## src/rtl/wisc_ctrl_pkg.sv

```systemverilog
// Shared definitions for the WISC-F24 decode stage: opcodes, control-bundle
// layout and encodings, and the halt-drain state encoding.
package wisc_ctrl_pkg;

   localparam int OPC_W  = 5;
   localparam int CTRL_W = 25;

   // Opcodes (instr[INSTR_W-1 -: 5])
   localparam logic [4:0] OP_HALT  = 5'b00000;
   localparam logic [4:0] OP_NOP   = 5'b00001;
   localparam logic [4:0] OP_SIIC  = 5'b00010;
   localparam logic [4:0] OP_J     = 5'b00100;
   localparam logic [4:0] OP_JR    = 5'b00101;
   localparam logic [4:0] OP_JAL   = 5'b00110;
   localparam logic [4:0] OP_JALR  = 5'b00111;
   localparam logic [4:0] OP_ADDI  = 5'b01000;
   localparam logic [4:0] OP_SUBI  = 5'b01001;
   localparam logic [4:0] OP_XORI  = 5'b01010;
   localparam logic [4:0] OP_ANDNI = 5'b01011;
   localparam logic [4:0] OP_BEQZ  = 5'b01100;
   localparam logic [4:0] OP_BNEZ  = 5'b01101;
   localparam logic [4:0] OP_BLTZ  = 5'b01110;
   localparam logic [4:0] OP_BGEZ  = 5'b01111;
   localparam logic [4:0] OP_ST    = 5'b10000;
   localparam logic [4:0] OP_LD    = 5'b10001;
   localparam logic [4:0] OP_SLBI  = 5'b10010;
   localparam logic [4:0] OP_STU   = 5'b10011;
   localparam logic [4:0] OP_ROLI  = 5'b10100;
   localparam logic [4:0] OP_SLLI  = 5'b10101;
   localparam logic [4:0] OP_RORI  = 5'b10110;
   localparam logic [4:0] OP_SRLI  = 5'b10111;
   localparam logic [4:0] OP_LBI   = 5'b11000;
   localparam logic [4:0] OP_BTR   = 5'b11001;
   localparam logic [4:0] OP_SHFT  = 5'b11010;
   localparam logic [4:0] OP_ALU   = 5'b11011;
   localparam logic [4:0] OP_SEQ   = 5'b11100;
   localparam logic [4:0] OP_SLT   = 5'b11101;
   localparam logic [4:0] OP_SLE   = 5'b11110;
   localparam logic [4:0] OP_SCO   = 5'b11111;

   // Control-bundle bit offsets (LSB of each field) and widths
   localparam int CF_ERR    = 24;
   localparam int CF_HALT   = 23;
   localparam int CF_REGWRT = 22;
   localparam int CF_MEMWRT = 21;
   localparam int CF_MEMRD  = 20;
   localparam int CF_CIN    = 19;
   localparam int CF_INVA   = 18;
   localparam int CF_INVB   = 17;
   localparam int CF_SOPSEL = 16;
   localparam int CF_BRCH   = 13;
   localparam int CW_BRCH   = 3;
   localparam int CF_WBSEL  = 11;
   localparam int CW_WBSEL  = 2;
   localparam int CF_BSRC   = 9;
   localparam int CW_BSRC   = 2;
   localparam int CF_RDSEL  = 7;
   localparam int CW_RDSEL  = 2;
   localparam int CF_ZEXT   = 6;
   localparam int CF_JUMP   = 5;
   localparam int CF_BRANCH = 4;
   localparam int CF_REGJMP = 3;
   localparam int CF_ALUOP  = 0;
   localparam int CW_ALUOP  = 3;

   typedef enum logic [2:0] {
      BR_NONE = 3'b000, BR_CO = 3'b001, BR_EQ = 3'b010, BR_NE = 3'b011,
      BR_LT   = 3'b100, BR_GE = 3'b101, BR_LE = 3'b110
   } brch_e;

   typedef enum logic [1:0] {
      WB_MEM = 2'b00, WB_PC2 = 2'b01, WB_ALU = 2'b10, WB_IMM = 2'b11
   } wb_sel_e;

   typedef enum logic [1:0] {
      BS_REG = 2'b00, BS_IMM5 = 2'b01, BS_IMM8 = 2'b10, BS_ZERO = 2'b11
   } b_src_e;

   typedef enum logic [1:0] {
      RD_RTYPE = 2'b00, RD_ITYPE = 2'b01, RD_RS = 2'b10, RD_R7 = 2'b11
   } rd_sel_e;

   typedef enum logic [2:0] {
      ALU_ADD = 3'd0, ALU_XOR = 3'd1, ALU_AND = 3'd2, ALU_ROL = 3'd3,
      ALU_SLL = 3'd4, ALU_ROR = 3'd5, ALU_SRL = 3'd6, ALU_BTR = 3'd7
   } alu_op_e;

   typedef enum logic [1:0] {
      ST_RUN = 2'd0, ST_HALT_PEND = 2'd1, ST_HALTED = 2'd2
   } state_e;

   // Field order MSB..LSB matches the CF_* offsets above
   typedef struct packed {
      logic    err;
      logic    halt;
      logic    reg_wrt;
      logic    mem_wrt;
      logic    mem_rd;
      logic    cin;
      logic    inv_a;
      logic    inv_b;
      logic    s_op_sel;
      brch_e   brch_sig;
      wb_sel_e wb_data_sel;
      b_src_e  b_src;
      rd_sel_e reg_dest_sel;
      logic    zero_ext;
      logic    jump;
      logic    branch;
      logic    reg_jump;
      alu_op_e alu_op;
   } ctrl_t;

endpackage

```

## src/rtl/ctrl_decode.sv

```systemverilog
// Purely combinational WISC-F24 instruction decoder: opcode/func in,
// packed control bundle out. Undefined opcodes raise only err.
module ctrl_decode
   import wisc_ctrl_pkg::*;
(
   input  logic [OPC_W-1:0]  opcode_i,
   input  logic [1:0]        func_i,
   output logic [CTRL_W-1:0] ctrl_o
);

   ctrl_t c;

   // Table decode; every field defaults to zero before the opcode case
   always_comb begin
      c = '0;
      case (opcode_i)
         OP_HALT: c.halt = 1'b1;
         OP_NOP, OP_SIIC: begin end
         OP_ADDI, OP_SUBI, OP_XORI, OP_ANDNI,
         OP_ROLI, OP_SLLI, OP_RORI, OP_SRLI: begin
            c.reg_wrt      = 1'b1;
            c.wb_data_sel  = WB_ALU;
            c.b_src        = BS_IMM5;
            c.reg_dest_sel = RD_ITYPE;
            case (opcode_i)
               OP_SUBI:  begin c.cin = 1'b1; c.inv_a = 1'b1; c.alu_op = ALU_ADD; end
               OP_XORI:  begin c.zero_ext = 1'b1; c.alu_op = ALU_XOR; end
               OP_ANDNI: begin c.zero_ext = 1'b1; c.inv_b = 1'b1; c.alu_op = ALU_AND; end
               OP_ROLI:  c.alu_op = ALU_ROL;
               OP_SLLI:  c.alu_op = ALU_SLL;
               OP_RORI:  c.alu_op = ALU_ROR;
               OP_SRLI:  c.alu_op = ALU_SRL;
               default:  c.alu_op = ALU_ADD;
            endcase
         end
         OP_ST: begin
            c.mem_wrt = 1'b1;
            c.b_src   = BS_IMM5;
         end
         OP_LD: begin
            c.reg_wrt      = 1'b1;
            c.mem_rd       = 1'b1;
            c.wb_data_sel  = WB_MEM;
            c.b_src        = BS_IMM5;
            c.reg_dest_sel = RD_ITYPE;
         end
         OP_STU: begin
            c.reg_wrt      = 1'b1;
            c.mem_wrt      = 1'b1;
            c.wb_data_sel  = WB_ALU;
            c.b_src        = BS_IMM5;
            c.reg_dest_sel = RD_RS;
         end
         OP_SLBI, OP_LBI: begin
            c.reg_wrt      = 1'b1;
            c.wb_data_sel  = WB_IMM;
            c.b_src        = BS_IMM8;
            c.reg_dest_sel = RD_RS;
            c.zero_ext     = (opcode_i == OP_SLBI);
         end
         OP_BTR: begin
            c.reg_wrt     = 1'b1;
            c.wb_data_sel = WB_ALU;
            c.alu_op      = ALU_BTR;
         end
         OP_ALU: begin
            c.reg_wrt     = 1'b1;
            c.wb_data_sel = WB_ALU;
            case (func_i)
               2'b00: c.alu_op = ALU_ADD;
               2'b01: begin c.cin = 1'b1; c.inv_a = 1'b1; c.alu_op = ALU_ADD; end
               2'b10: c.alu_op = ALU_XOR;
               default: begin c.inv_b = 1'b1; c.alu_op = ALU_AND; end
            endcase
         end
         OP_SHFT: begin
            c.reg_wrt     = 1'b1;
            c.wb_data_sel = WB_ALU;
            case (func_i)
               2'b00:   c.alu_op = ALU_ROL;
               2'b01:   c.alu_op = ALU_SLL;
               2'b10:   c.alu_op = ALU_ROR;
               default: c.alu_op = ALU_SRL;
            endcase
         end
         // Set-on-compare ops compute Rs-Rt except SCO, which needs Rs+Rt carry
         OP_SEQ, OP_SLT, OP_SLE, OP_SCO: begin
            c.reg_wrt     = 1'b1;
            c.wb_data_sel = WB_ALU;
            c.s_op_sel    = 1'b1;
            c.cin         = (opcode_i != OP_SCO);
            c.inv_b       = (opcode_i != OP_SCO);
            case (opcode_i)
               OP_SEQ:  c.brch_sig = BR_EQ;
               OP_SLT:  c.brch_sig = BR_LT;
               OP_SLE:  c.brch_sig = BR_LE;
               default: c.brch_sig = BR_CO;
            endcase
         end
         OP_BEQZ, OP_BNEZ, OP_BLTZ, OP_BGEZ: begin
            c.branch = 1'b1;
            c.b_src  = BS_IMM8;
            case (opcode_i)
               OP_BEQZ: c.brch_sig = BR_EQ;
               OP_BNEZ: c.brch_sig = BR_NE;
               OP_BLTZ: c.brch_sig = BR_LT;
               default: c.brch_sig = BR_GE;
            endcase
         end
         OP_J: c.jump = 1'b1;
         OP_JR: begin
            c.jump     = 1'b1;
            c.reg_jump = 1'b1;
            c.b_src    = BS_IMM8;
         end
         OP_JAL, OP_JALR: begin
            c.jump         = 1'b1;
            c.reg_wrt      = 1'b1;
            c.wb_data_sel  = WB_PC2;
            c.reg_dest_sel = RD_R7;
            if (opcode_i == OP_JALR) begin
               c.reg_jump = 1'b1;
               c.b_src    = BS_IMM8;
            end
         end
         default: c.err = 1'b1;
      endcase
   end

   assign ctrl_o = c;

endmodule

```

## src/rtl/ctrl_decode_stage.sv

```systemverilog
// WISC-F24 decode stage: valid/ready input FIFO, decoded head presented to
// execute, branch flush, HALT drain state machine and sticky illegal flag.
// Optional issue counter enabled by defining CTRL_ISSUE_COUNT_EN.
module ctrl_decode_stage
   import wisc_ctrl_pkg::*;
#(
   parameter int INSTR_W = 16,
   parameter int PC_W    = 16,
   parameter int DEPTH   = 2
) (
   input  logic               clk,
   input  logic               rst,
   input  logic               in_valid,
   output logic               in_ready,
   input  logic [INSTR_W-1:0] in_instr,
   input  logic [PC_W-1:0]    in_pc,
   output logic               out_valid,
   input  logic               out_ready,
   output logic [INSTR_W-1:0] out_instr,
   output logic [PC_W-1:0]    out_pc,
   output logic [CTRL_W-1:0]  out_ctrl,
   input  logic               flush,
   output logic               halted,
   output logic               err_sticky,
   output logic [31:0]        count
);

   localparam int AW    = $clog2(DEPTH);
   localparam int PTR_W = AW + 1;

   logic [INSTR_W-1:0] instr_q [DEPTH];
   logic [PC_W-1:0]    pc_q    [DEPTH];
   logic [PTR_W-1:0]   wr_ptr_q, wr_ptr_d, rd_ptr_q, rd_ptr_d;
   state_e             state_q, state_d;
   logic               err_q, err_d;

   logic [AW-1:0]      wr_idx, rd_idx;
   logic               empty, full, push, pop, do_push;
   logic [OPC_W-1:0]   head_op, in_op;
   logic [CTRL_W-1:0]  head_ctrl;
   logic [DEPTH-1:0]   we;

   assign wr_idx  = wr_ptr_q[AW-1:0];
   assign rd_idx  = rd_ptr_q[AW-1:0];
   assign empty   = (wr_ptr_q == rd_ptr_q);
   assign full    = (wr_ptr_q[AW] != rd_ptr_q[AW]) && (wr_idx == rd_idx);
   assign push    = in_valid & in_ready;
   assign pop     = out_valid & out_ready;
   // Flush squashes a same-cycle push
   assign do_push = push & ~flush;

   assign out_instr = instr_q[rd_idx];
   assign out_pc    = pc_q[rd_idx];
   assign head_op   = out_instr[INSTR_W-1 -: OPC_W];
   assign in_op     = in_instr[INSTR_W-1 -: OPC_W];

   for (genvar gi = 0; gi < DEPTH; gi++) begin : g_we
      assign we[gi] = do_push && (wr_idx == AW'(gi));
   end

   ctrl_decode u_decode (
      .opcode_i (head_op),
      .func_i   (out_instr[1:0]),
      .ctrl_o   (head_ctrl)
   );

   assign out_ctrl = out_valid ? head_ctrl : '0;

   // Entry storage written at the tail slot
   always_ff @(posedge clk or posedge rst) begin
      if (rst) begin
         for (int i = 0; i < DEPTH; i++) begin
            instr_q[i] <= '0;
            pc_q[i]    <= '0;
         end
      end else begin
         for (int i = 0; i < DEPTH; i++) begin
            if (we[i]) begin
               instr_q[i] <= in_instr;
               pc_q[i]    <= in_pc;
            end
         end
      end
   end

   // Pointer and sticky-error next state; flush rewinds both pointers
   always_comb begin
      wr_ptr_d = wr_ptr_q;
      rd_ptr_d = rd_ptr_q;
      if (flush) begin
         wr_ptr_d = '0;
         rd_ptr_d = '0;
      end else begin
         if (do_push) wr_ptr_d = wr_ptr_q + PTR_W'(1);
         if (pop)     rd_ptr_d = rd_ptr_q + PTR_W'(1);
      end
      err_d = err_q | (out_valid & head_ctrl[CF_ERR]);
   end

   // Pointer, error and state registers
   always_ff @(posedge clk or posedge rst) begin
      if (rst) begin
         wr_ptr_q <= '0;
         rd_ptr_q <= '0;
         err_q    <= 1'b0;
         state_q  <= ST_RUN;
      end else begin
         wr_ptr_q <= wr_ptr_d;
         rd_ptr_q <= rd_ptr_d;
         err_q    <= err_d;
         state_q  <= state_d;
      end
   end

   // Halt drain: only one HALT can be queued, and it is always the youngest
   always_comb begin
      state_d = state_q;
      case (state_q)
         ST_RUN:
            if (do_push && in_op == OP_HALT) state_d = ST_HALT_PEND;
         ST_HALT_PEND:
            if (flush)                          state_d = ST_RUN;
            else if (pop && head_op == OP_HALT) state_d = ST_HALTED;
         ST_HALTED:
            state_d = ST_HALTED;
         default:
            state_d = ST_RUN;
      endcase
   end

   // Handshake and status outputs derived from state
   always_comb begin
      in_ready  = ~full & (state_q == ST_RUN);
      out_valid = ~empty & (state_q != ST_HALTED);
      halted    = (state_q == ST_HALTED);
   end

   assign err_sticky = err_q;

`ifdef CTRL_ISSUE_COUNT_EN
   logic [31:0] count_q, count_d;

   // Count every retired non-NOP; wraps naturally at 2^32
   always_comb begin
      count_d = count_q;
      if (pop && head_op != OP_NOP) count_d = count_q + 32'd1;
   end

   // Issue counter register
   always_ff @(posedge clk or posedge rst) begin
      if (rst) count_q <= '0;
      else     count_q <= count_d;
   end

   assign count = count_q;
`else
   assign count = 32'd0;
`endif

endmodule

```

## config.mk

```make
export PLATFORM = asap7
export DESIGN_NAME = ctrl_decode_stage
export DESIGN_NICKNAME = d
export VERILOG_FILES = /design/src/rtl/wisc_ctrl_pkg.sv /design/src/rtl/ctrl_decode.sv /design/src/rtl/ctrl_decode_stage.sv
export SDC_FILE = /design/constraint.sdc
export NUM_CORES = 1
export LEC_CHECK = 0
export ABC_AREA = 0
export BUFFER_PORTS_ARGS = -buffer_cell BUFx2_ASAP7_75t_R
export CORE_MARGIN = 1
export CORE_UTILIZATION = 40
export CORNER = TC
export DETAILED_ROUTE_END_ITERATION = 10
export GPL_TIMING_DRIVEN = 0
export PLACE_DENSITY_LB_ADDON = 0.05
export SLEW_MARGIN = 20
export SYNTH_ARGS = -nofsm -noshare
export SYNTH_HDL_FRONTEND = slang
export SYNTH_SLANG_ARGS = --single-unit
export TNS_END_PERCENT = 5
```

## constraint.sdc

```tcl
# times in ps, capacitances in fF
create_clock -name clk -period 777 [get_ports clk]
set_input_delay 155.4 -clock clk [delete_from_list [all_inputs] [get_ports clk]]
set_output_delay 155.4 -clock clk [all_outputs]
set_load 0.5 [all_outputs]
```

==> results of run 1 <==
state kept, by name, summed over array words and instances, names as in the netlist:
register	cells
instr_q	32
pc_q	32
rd_ptr_q	2
state_q	2
wr_ptr_q	2
err_sticky	1
power by group:
group / switching [mW] / internal [mW] / total (mW)
Clock: 0.0406 / 0.0341 / 0.0747
Combinational: 0.106 / 0.135 / 0.242
Sequential: 0.0265 / 0.151 / 0.178
placed cells by master (no fill, tap or decap), types with 2 or more instances in the layout:
cell type,netlist,final
BUFx6f,4,4
DFFASRHQNx1,71,71
OR3x1,4,4
AO21x1,14,14
AND4x1,6,6
AND3x1,15,15
OR2x2,3,3
OA21x2,79,79
INVx1,11,10
AND2x2,50,50
BUFx16f,0,2
XNOR2x2,4,4
BUFx4,0,9
BUFx12f,6,6
TIEHIx1,1,71
OR4x1,3,3
TIELOx1,1,32
AO32x1,5,5
BUFx2,42,139
BUFx3,12,12
AOI21x1,28,28
INVx2,3,3
NAND2x1,69,69
INVx3,0,3
OA211x2,5,5
worst max path at each step:
stage / cells after the start / end / slack, ps / from
after floorplan: 8 / out_ctrl[0] / 353 / rd_ptr_q[0]
after global placement: 9 / out_ctrl[0] / 314 / rd_ptr_q[0]
after detailed placement: 9 / out_ctrl[0] / 315 / rd_ptr_q[0]
after CTS: 9 / out_ctrl[0] / 241 / rd_ptr_q[0]
after global routing: 9 / out_ctrl[0] / 224 / rd_ptr_q[0]
final: 9 / out_ctrl[0] / 244 / rd_ptr_q[0]
routing by layer:
layer / track usage / vias up / share of wire / wire length, microns
M7: 0 / - / 0 / 0
M3: 0.155 / 261 / 0.45 / 658
M6: 0 / 0 / 0 / 0
M1: - / 1770 / - / -
M2: 0.202 / 2556 / 0.41 / 589
M4: 0.0278 / 82 / 0.090 / 131
M5: 0.0345 / 0 / 0.050 / 73
area by class of cell:
class                      count  area share
buffer                        65      0.0803
clock buffer                  12      0.0172
clock inverter                 4     0.00422
inverter                      14     0.00861
multi-input combinational    294       0.365
sequential                    71       0.338
tap                           92      0.0337
tie                          103      0.0566
timing repair buffer          98      0.0960
cells by family (layout without fill, tap and decap cells):
logic type,Yosys count,count (layout),synth area share
xor gates and xnor gates,5,5,0.0129
and+or+nand+nor,155,155,0.223
AOI/OAI and AO/OA,134,134,0.224
buffers and inverters,79,193,0.112
other,2,103,0.00139
DFF,71,71,0.427
through the flow:
stage	cells	instance area (sq um)
4_1_cts	753	79.5
3_5_place_dp	737	77.8
6_report	753	79.5
5_1_grt	753	79.5
2_1_floorplan	547	67.5
3_3_place_gp	735	77.2
worst max-delay path: stages, from the launching register on:
cell and delay (ps):
DFFASRHQNx1 63, BUFx6f 26, INVx2 17, AO21x1 32
BUFx2 38, AND4x1 47, AO32x1 31, OA21x2 22
OA21x2 20, BUFx2 17
==> metrics.txt, run 1 <==
Max-Slew Margin vs Limit=0.796; Hold EP=pc_q[19]; Cell Rows=46; ys flop type=DFFASRHQNx1; Crit Path Category=reg -> out; Fmax=roughly 1.9 GHz; Worst EP arrival=roughly 380 ps; port bufs=96; clock root cell=BUFx4; yosys warns=1; leading area contributor after synthesis=DFFASRHQNx1; Final setup viols=0; DRC=0; PwrDens=6210 nW/um^2; Crit. End Element=primary output; Max Cap Violations=0; 1st-iter DRT viols=87; hold_sp=pc_q[19]; clk_skew=between 3 and 4 ps; leak pwr=approximately 63 nW; Total Nets Final=just under 700; clock sinks=a little over 70; RSZ-0062 raised after global routing=false; total CTS buffers=9; global-route wire length before repair=2280 microns; r2r setup slk=approximately 470 ps; router iterations before antenna repair=2; Yosys reg bits=71; Global Route Usage Sum=0.0852; Reg clk slew, reported paths=24 ps; Hold WC Path Type=reg -> reg; grt ovf=0; WHS Path Cells=2; r2r startpoint=wr_ptr_q[0]; Worst Path Required=622 ps; final core occ=0.511; Reg2Reg Depth=8; Final Slew Violations=0; cts-stage hold buffer count=0; Post-synth top cells=OA21x2 (79), DFFASRHQNx1 (71), NAND2x1 (69), AND2x2 (50), BUFx2 (42); die area=approximately 210 sq um; clk buf depth=2; Final GP Congestion=roughly 0.54; final hold vios=0; sequential fraction of the synthesis area=0.427; Die Ht=14.6 microns; I/O pins=130; Skew-Pair Late Insertion Delay=around 63 ps; fin crit share=0.686; Detailed Route WL=between 1000 and 1500 microns; Fin Hold WS=roughly 69 ps; synthesized cell area=between 60 and 70 sq um; Post-CTS Setup Inserts=0; vias per std cell=6.20; Core ar.=approximately 160 sq um; number of library cell types mapped by synthesis=32; pin count of the biggest net entering global routing=36; Initial Util=0.405; Slew @ Worst Pin=65.3 ps; total number of vias=4669; sequential cell area=between 20 and 30 sq um; PnR worst setup slack=about 240 ps; CP Max Fanout=10; share of the synthesized area in the top cell type=0.427; CP startpoint kind=register; fillcell total=approximately 890; Final HPWL DP=roughly 1100 microns; pre-CTS setup slack=~310 ps; ANT nets after route=0; Syn Area/Cell=roughly 0.14 sq um; most area-consuming cells after synthesis=DFFASRHQNx1 (43%), OA21x2 (13%), NAND2x1 (9.6%), AND2x2 (6.9%), AOI21x1 (5.2%); cell with the most instances after synthesis=OA21x2; area of the multi-input gates=slightly below 30 sq um; Syn Inst Count=around 450; Post-synth ARST share=1.00; CTS tree=done; PostCTS Resize Cnt=0; width of the die=between 10 and 15 microns; DR WL/cell=slightly below 2 microns; FF-to-FF End=instr_q[0]; vias in the first global route=4408; min Tclk post-route=approximately 530 ps; Diodes inserted=0; share of cells above drive strength 1=0.495; setup tns final=0 ps; status=complete, no violations; H-Tree Level Count=3; synthesis-to-finish area growth=26.1%; Worst IR Drop VDD=1140 uV; Power Total=0.494 mW
Power figures use the tool's default switching activity.
==> inputs of run 2 (changes only) <==
==> constraint.sdc (replaced) <==
# times in ps, capacitances in fF
create_clock -name clk -period 430 [get_ports clk]
set_input_delay 86 -clock clk [delete_from_list [all_inputs] [get_ports clk]]
set_output_delay 86 -clock clk [all_outputs]
set_load 0.5 [all_outputs]
==> run 2 against run 1 <==
Sequential power rose by 80%. The run now ends with negative setup slack unresolved. Register-to-register slack got worse by 370 ps. Combinational power rose by 100%. Die area did not move. Largest cell class unchanged. Clock power rose by 81%. Cell count rose by 3.1%. Global-route usage rose by 0.053 points. Core utilization rose by 2.1 points. Worst setup slack got worse by 250 ps. Total power rose by 92%.
==> metrics.txt, run 2 (synthesized netlist as in run 1, its figures left out) <==
WP buf/inv=3 (-1); most frequent cells in the layout=BUFx2 (134), OA21x2 (79), DFFASRHQNx1 (71), TIEHIx1 (71), NAND2x1 (69); pin count of the biggest net entering global routing=36 (unchanged); cts-stage hold buffer count=0 (unchanged); clock root cell=BUFx4; Cell Rows=46 (unchanged); router iterations before antenna repair=2 (unchanged); Crit. End Element=primary output; CTS tree=done; global-route wire length before repair=2300 microns (+0.96%); Hold WC Path Type=in -> async; Power Total=0.948 mW (+92%); Final setup viols=5 (+5); dpl cells=737 (unchanged); H-Tree Level Count=3 (unchanged); Diodes inserted=0 (unchanged); Fin Hold WS=22.6 ps (-46.0 ps); failing checks=negative setup slack; Max-Slew Margin vs Limit=0.789 (-0.00691); Skew-Pair Late Insertion Delay=63 ps (about the same); ANT nets after route=0 (unchanged); die area=212 sq um (unchanged); Total Nets Final=716 (+3.3%); CP Max Fanout=8 (-2); 1st-iter DRT viols=109 (+25%); total number of vias=4785 (+2.5%); DRC=0 (unchanged); Fmax=about 2.3 GHz; Initial Util=0.405 (unchanged); PwrDens=11400 nW/um^2 (+84%); Crit Path Category=reg -> out; Final GP Congestion=0.539 (unchanged); share of cells above drive strength 1=0.528 (+0.0331); RSZ-0062 raised after global routing=true; Final Slew Violations=0 (unchanged); grt ovf=0 (unchanged); commonest non-fill, non-tap cell in the layout=BUFx2; Detailed Route WL=1470 microns (+1.4%); Slew @ Worst Pin=67.5 ps (+2.21 ps); Worst EP arrival=347 ps (-31 ps); DR WL/cell=1.90 microns (-1.6%); min Tclk post-route=roughly 430 ps; leak pwr=68.7 nW (+8.5%); final hold vios=0 (unchanged); Largest regs=instr_q (32), pc_q (32); Die Ht=14.6 microns (unchanged); CP dominant cell by count=OA21x2; Reg clk slew, reported paths=24 ps (about the same); Layout Cells excl Fill=776 (+3.1%); Final HPWL DP=1060 microns (unchanged); Worst path max stage delay=63 ps (about the same); family with the most delay on the worst path=compound AO/OA/AOI/OAI gates; Max Cap Violations=0 (unchanged); Core ar.=156 sq um (unchanged); width of the die=14.6 microns (unchanged); PnR worst setup slack=-3.26 ps (-247 ps); vias per std cell=6.17 (-0.55%); status=finished with violations; Global Route Usage Sum=0.0858 (+0.000532); clk buf depth=2 (unchanged); CP startpoint kind=register; clock sinks=71 (unchanged); fin crit share=1.01; Worst IR Drop VDD=2470 uV (+120%); clk_skew=3.90 ps (+0.218 ps); r2r setup slk=98 ps (-368 ps); final core occ=0.532 (+0.0211); synthesis-to-finish area growth=31.3%; vias in the first global route=4484 (+1.7%); crit path cell chain=BUFx6f > AND2x2 > AO21x2 > INVx2 > AND4x2 > AO32x1 > OA21x2 > OA21x2 > BUFx2; Worst Path Required=344 ps (-278 ps); port bufs=96 (unchanged); CP max-delay cell=DFFASRHQNx1; total CTS buffers=9 (unchanged); I/O pins=130 (unchanged)
-- run 2: power by group --
group / switching, mW / internal (mW) / leakage, nW / total (mW)
clock network: 0.0730 / 0.0617 / 2.07 / 0.135
logic: 0.204 / 0.289 / 53.3 / 0.492
registers: 0.0479 / 0.273 / 13.3 / 0.321
total: 0.325 / 0.624 / 68.7 / 0.948
-- run 2: path summary, 6_finish.rpt --
check | start | to | depth (start not counted)
worst max-delay path | rd_ptr_q[0] | out_ctrl[0] | 9
max in group asynchronous | rst | instr_q[7] | 3
worst max register to register | rd_ptr_q[0] | instr_q[4] | 10
worst min register to register | pc_q[19] | pc_q[19] | 2
worst min-delay path | rst | wr_ptr_q[1] | 2
min in group clk | flush | state_q[0] | 2
-- run 2: repair_timing --
item                                    in CTS  in global routing
gates cloned                                 0                  0
gates resized for setup                     25                 11
pin swaps                                    5                  4
endpoints found under the setup margin      22                 19
setup buffers                               13                 10
-- run 2: layer usage --
layer  vias to the layer above  GRT usage  part of all wire  wire (microns)
M1                        1816          -                 -               -
M2                        2589      0.203              0.41             598
M7                           -          0                 0               0
M6                           0          0                 0               0
M3                         296      0.158              0.46             679
M5                           0     0.0345             0.049              72
M4                          84     0.0261             0.083             123
-- run 2: area by class of cell --
class	instances	area (sq um)
Fill cell	894	72.8
Multi-Input combinational cell	294	29.3
Sequential cell	71	26.9
Timing Repair Buffer	121	9.80
Buffer	65	7.16
Tie cell	103	4.51
Tap cell	92	2.68
Clock buffer	12	1.37
Inverter	14	0.758
Clock inverter	4	0.335
-- run 2: stage by stage --
| step | instance area, sq um | TNS [ps] | worst slack, ps |
|---|---|---|---|
| 6_report | 82.8 | -12.2 | -3.26 |
| 5_1_grt | 82.8 | -170 | -18.9 |
| 4_1_cts | 81.4 | -33.8 | -8.61 |
| 3_5_place_dp | 77.8 | 0 | 37.1 |
| 3_3_place_gp | 77.2 | 0 | 36.1 |
| 2_1_floorplan | 67.5 | 0 | 75.8 |
==> inputs of run 3 (changes only) <==
--- a/config.mk
+++ b/config.mk
@@ -7,6 +7,7 @@
 export LEC_CHECK = 0
 export ABC_AREA = 0
 export BUFFER_PORTS_ARGS = -buffer_cell BUFx2_ASAP7_75t_R
+export CORE_ASPECT_RATIO = 1.5
 export CORE_MARGIN = 1
 export CORE_UTILIZATION = 40
 export CORNER = TC
==> run 3 against run 2 <==
Cell count grew 2.2%. Global-route usage is essentially flat. The flow still finishes with violations (negative setup slack). Sequential cell count is the same. Register-to-register slack lost 2 ps. Hold slack gained 8.6 ps. Sequential power is essentially flat. Wire length grew 0.75%. Critical path depth is the same. Die area grew 0.48%. Design area grew 0.60%. Highest routed layer unchanged. Via count shrank 0.61%. Sequential share of layout area shrank 0.19 points.
==> metrics.txt, run 3 (synthesized netlist as in run 1, its figures left out) <==
ANT nets after route=0 (unchanged); total CTS buffers=9 (unchanged); PnR worst setup slack=-3.88 ps (-0.615 ps); CP startpoint kind=register; Total Nets Final=714 (-0.28%); setup tns final=-12.3 ps (-0.138 ps); DR WL/cell=1.87 microns (-1.4%); Layout Cells excl Fill=793 (+2.2%); Final Slew Violations=0 (unchanged); grt ovf=0 (unchanged); status=finished with violations; port bufs=96 (unchanged); router iterations before antenna repair=3 (+1); clk buf depth=2 (unchanged); PwrDens=11400 nW/um^2 (-0.83%); I/O pins=130 (unchanged); fin crit share=1.01 (+0.00143); Global Route Usage Sum=0.0861 (+0.000338); Diodes inserted=0 (unchanged); commonest non-fill, non-tap cell in the layout=BUFx2; fin area=83.3 sq um (+0.60%); r2r startpoint=rd_ptr_q[0]; Crit. End Element=primary output; min Tclk post-route=434 ps (+0.615 ps); Worst Path Required=344 ps (about the same); clk_skew=4.46 ps (+0.559 ps); most frequent cells in the layout=BUFx2 (130), OA21x2 (79), DFFASRHQNx1 (71), TIEHIx1 (71), NAND2x1 (67); Reg2Reg Depth=10 (unchanged); vias per std cell=6.00 (-2.7%); vias in the first global route=4712 (+5.1%); Hold WC Path Type=in -> async; dpl cells=757 (+2.7%); Detailed Route WL=1490 microns (+0.75%); Worst IR Drop VDD=4000 uV (+62%); Final HPWL DP=1130 microns (+6.5%); RSZ-0062 raised after global routing=true; Slew @ Worst Pin=66.7 ps (-0.810 ps); CP Max Fanout=8 (unchanged); leak pwr=68.8 nW (+0.17%); Reg clk slew, reported paths=23 ps (about the same); final core occ=0.540 (+0.00764); Core ar.=154 sq um (-0.82%); pin count of the biggest net entering global routing=33 (-8.3%); Max Cap Violations=0 (unchanged); cts-stage hold buffer count=0 (unchanged); H-Tree Level Count=3 (unchanged); 1st-iter DRT viols=61 (-44%); total number of vias=4756 (-0.61%); Fin Hold WS=31.2 ps (+8.56 ps); CTS tree=done; fillcell total=882 (-1.3%); clock sinks=71 (unchanged); die area=213 sq um (+0.48%); r2r setup slk=96 ps (-2 ps); width of the die=12.3 microns (-16%); final hold vios=0 (unchanged); Skew-Pair Late Insertion Delay=63 ps (about the same); Crit Path Category=reg -> out; Die Ht=17.4 microns (+19%); clock root cell=BUFx4; Initial Util=0.409 (+0.00337); Largest regs=instr_q (32), pc_q (32); FF-to-FF End=instr_q[13]; global-route wire length before repair=2360 microns (+2.3%); Max-Slew Margin vs Limit=0.792 (+0.00253); Final GP Congestion=0.530 (-1.7%); failing checks=negative setup slack; Cell Rows=56 (+22%); placed cell areas=78.4 sq um (+0.75%); share of cells above drive strength 1=0.527 (-0.000612); DRC=0 (unchanged); synthesis-to-finish area growth=32.1%; Fmax=2.30 GHz (-0.14%); Worst EP arrival=348 ps (about the same); Final setup viols=5 (unchanged)
==> run 3: changes by cell type in the layout (fill, tap and decap cells not counted), moves of 2 or more <==
cell     previous run  this run
BUFx2             134       130
AND2x2             49        47
AND2x4              1         3
BUFx3              27        29
BUFx4f              2         0
NAND2x1            69        67
NAND2x2             1         3
==> run 3: per-stage QoR <==
stage                     setup slack (ps)  power [mW]
after floorplan                       75.8       0.661
after global placement                38.9       0.761
after detailed placement              37.7       0.767
after CTS                            -6.58       0.936
after global routing                 -15.8       0.983
final                                -3.88       0.946
==> run 3: layout make-up <==
type | count | area (sq um) | share of cell area
Clock inverter | 4 | 0.350 | 0.00420
Timing Repair Buffer | 119 | 9.71 | 0.117
Tie cell | 103 | 4.51 | 0.0541
Multi-Input combinational cell | 294 | 29.4 | 0.353
Clock buffer | 11 | 1.30 | 0.0156
Tap cell | 112 | 3.27 | 0.0392
Sequential cell | 71 | 26.9 | 0.323
Buffer | 65 | 7.12 | 0.0854
Inverter | 14 | 0.744 | 0.00892
==> run 3: worst max-delay path by stage <==
stage / from / end / slack (ps)
finish: rd_ptr_q[0] / out_ctrl[19] / -4
global route: rd_ptr_q[0] / out_ctrl[19] / -16
CTS: rd_ptr_q[0] / out_ctrl[19] / -7
detailed placement: rd_ptr_q[0] / out_ctrl[0] / 38
global placement: rd_ptr_q[0] / out_ctrl[0] / 39
floorplan: rd_ptr_q[0] / out_ctrl[0] / 76
==> run 3: critical path, stage by stage, from the launching register on <==
cell,delay [ps]
DFFASRHQNx1,62
BUFx6f,27
AND2x4,21
AO21x2,29
BUFx6f,22
OR4x1,42
OAI21x1,13
AO32x1,26
AND3x1,26
BUFx3,17
==> run 3: timing repair <==
action,CTS,global route
setup endpoints to repair,21,19
pin swaps,9,9
setup buffers,16,5
resized for setup,28,10
==> run 3: metal layers <==
metal,vias up,wire length [microns],track usage
M4,82,124,0.0248
M7,-,0,0
M3,290,791,0.191
M2,2573,499,0.171
M6,0,0,0
M1,1811,-,-
M5,0,70,0.0313
==> run 3: power by group <==
part	total (mW)	internal, mW	switching, mW
Clock	0.131	0.0598	0.0707
Sequential	0.322	0.273	0.0490
Combinational	0.493	0.288	0.205
Total	0.946	0.621	0.325
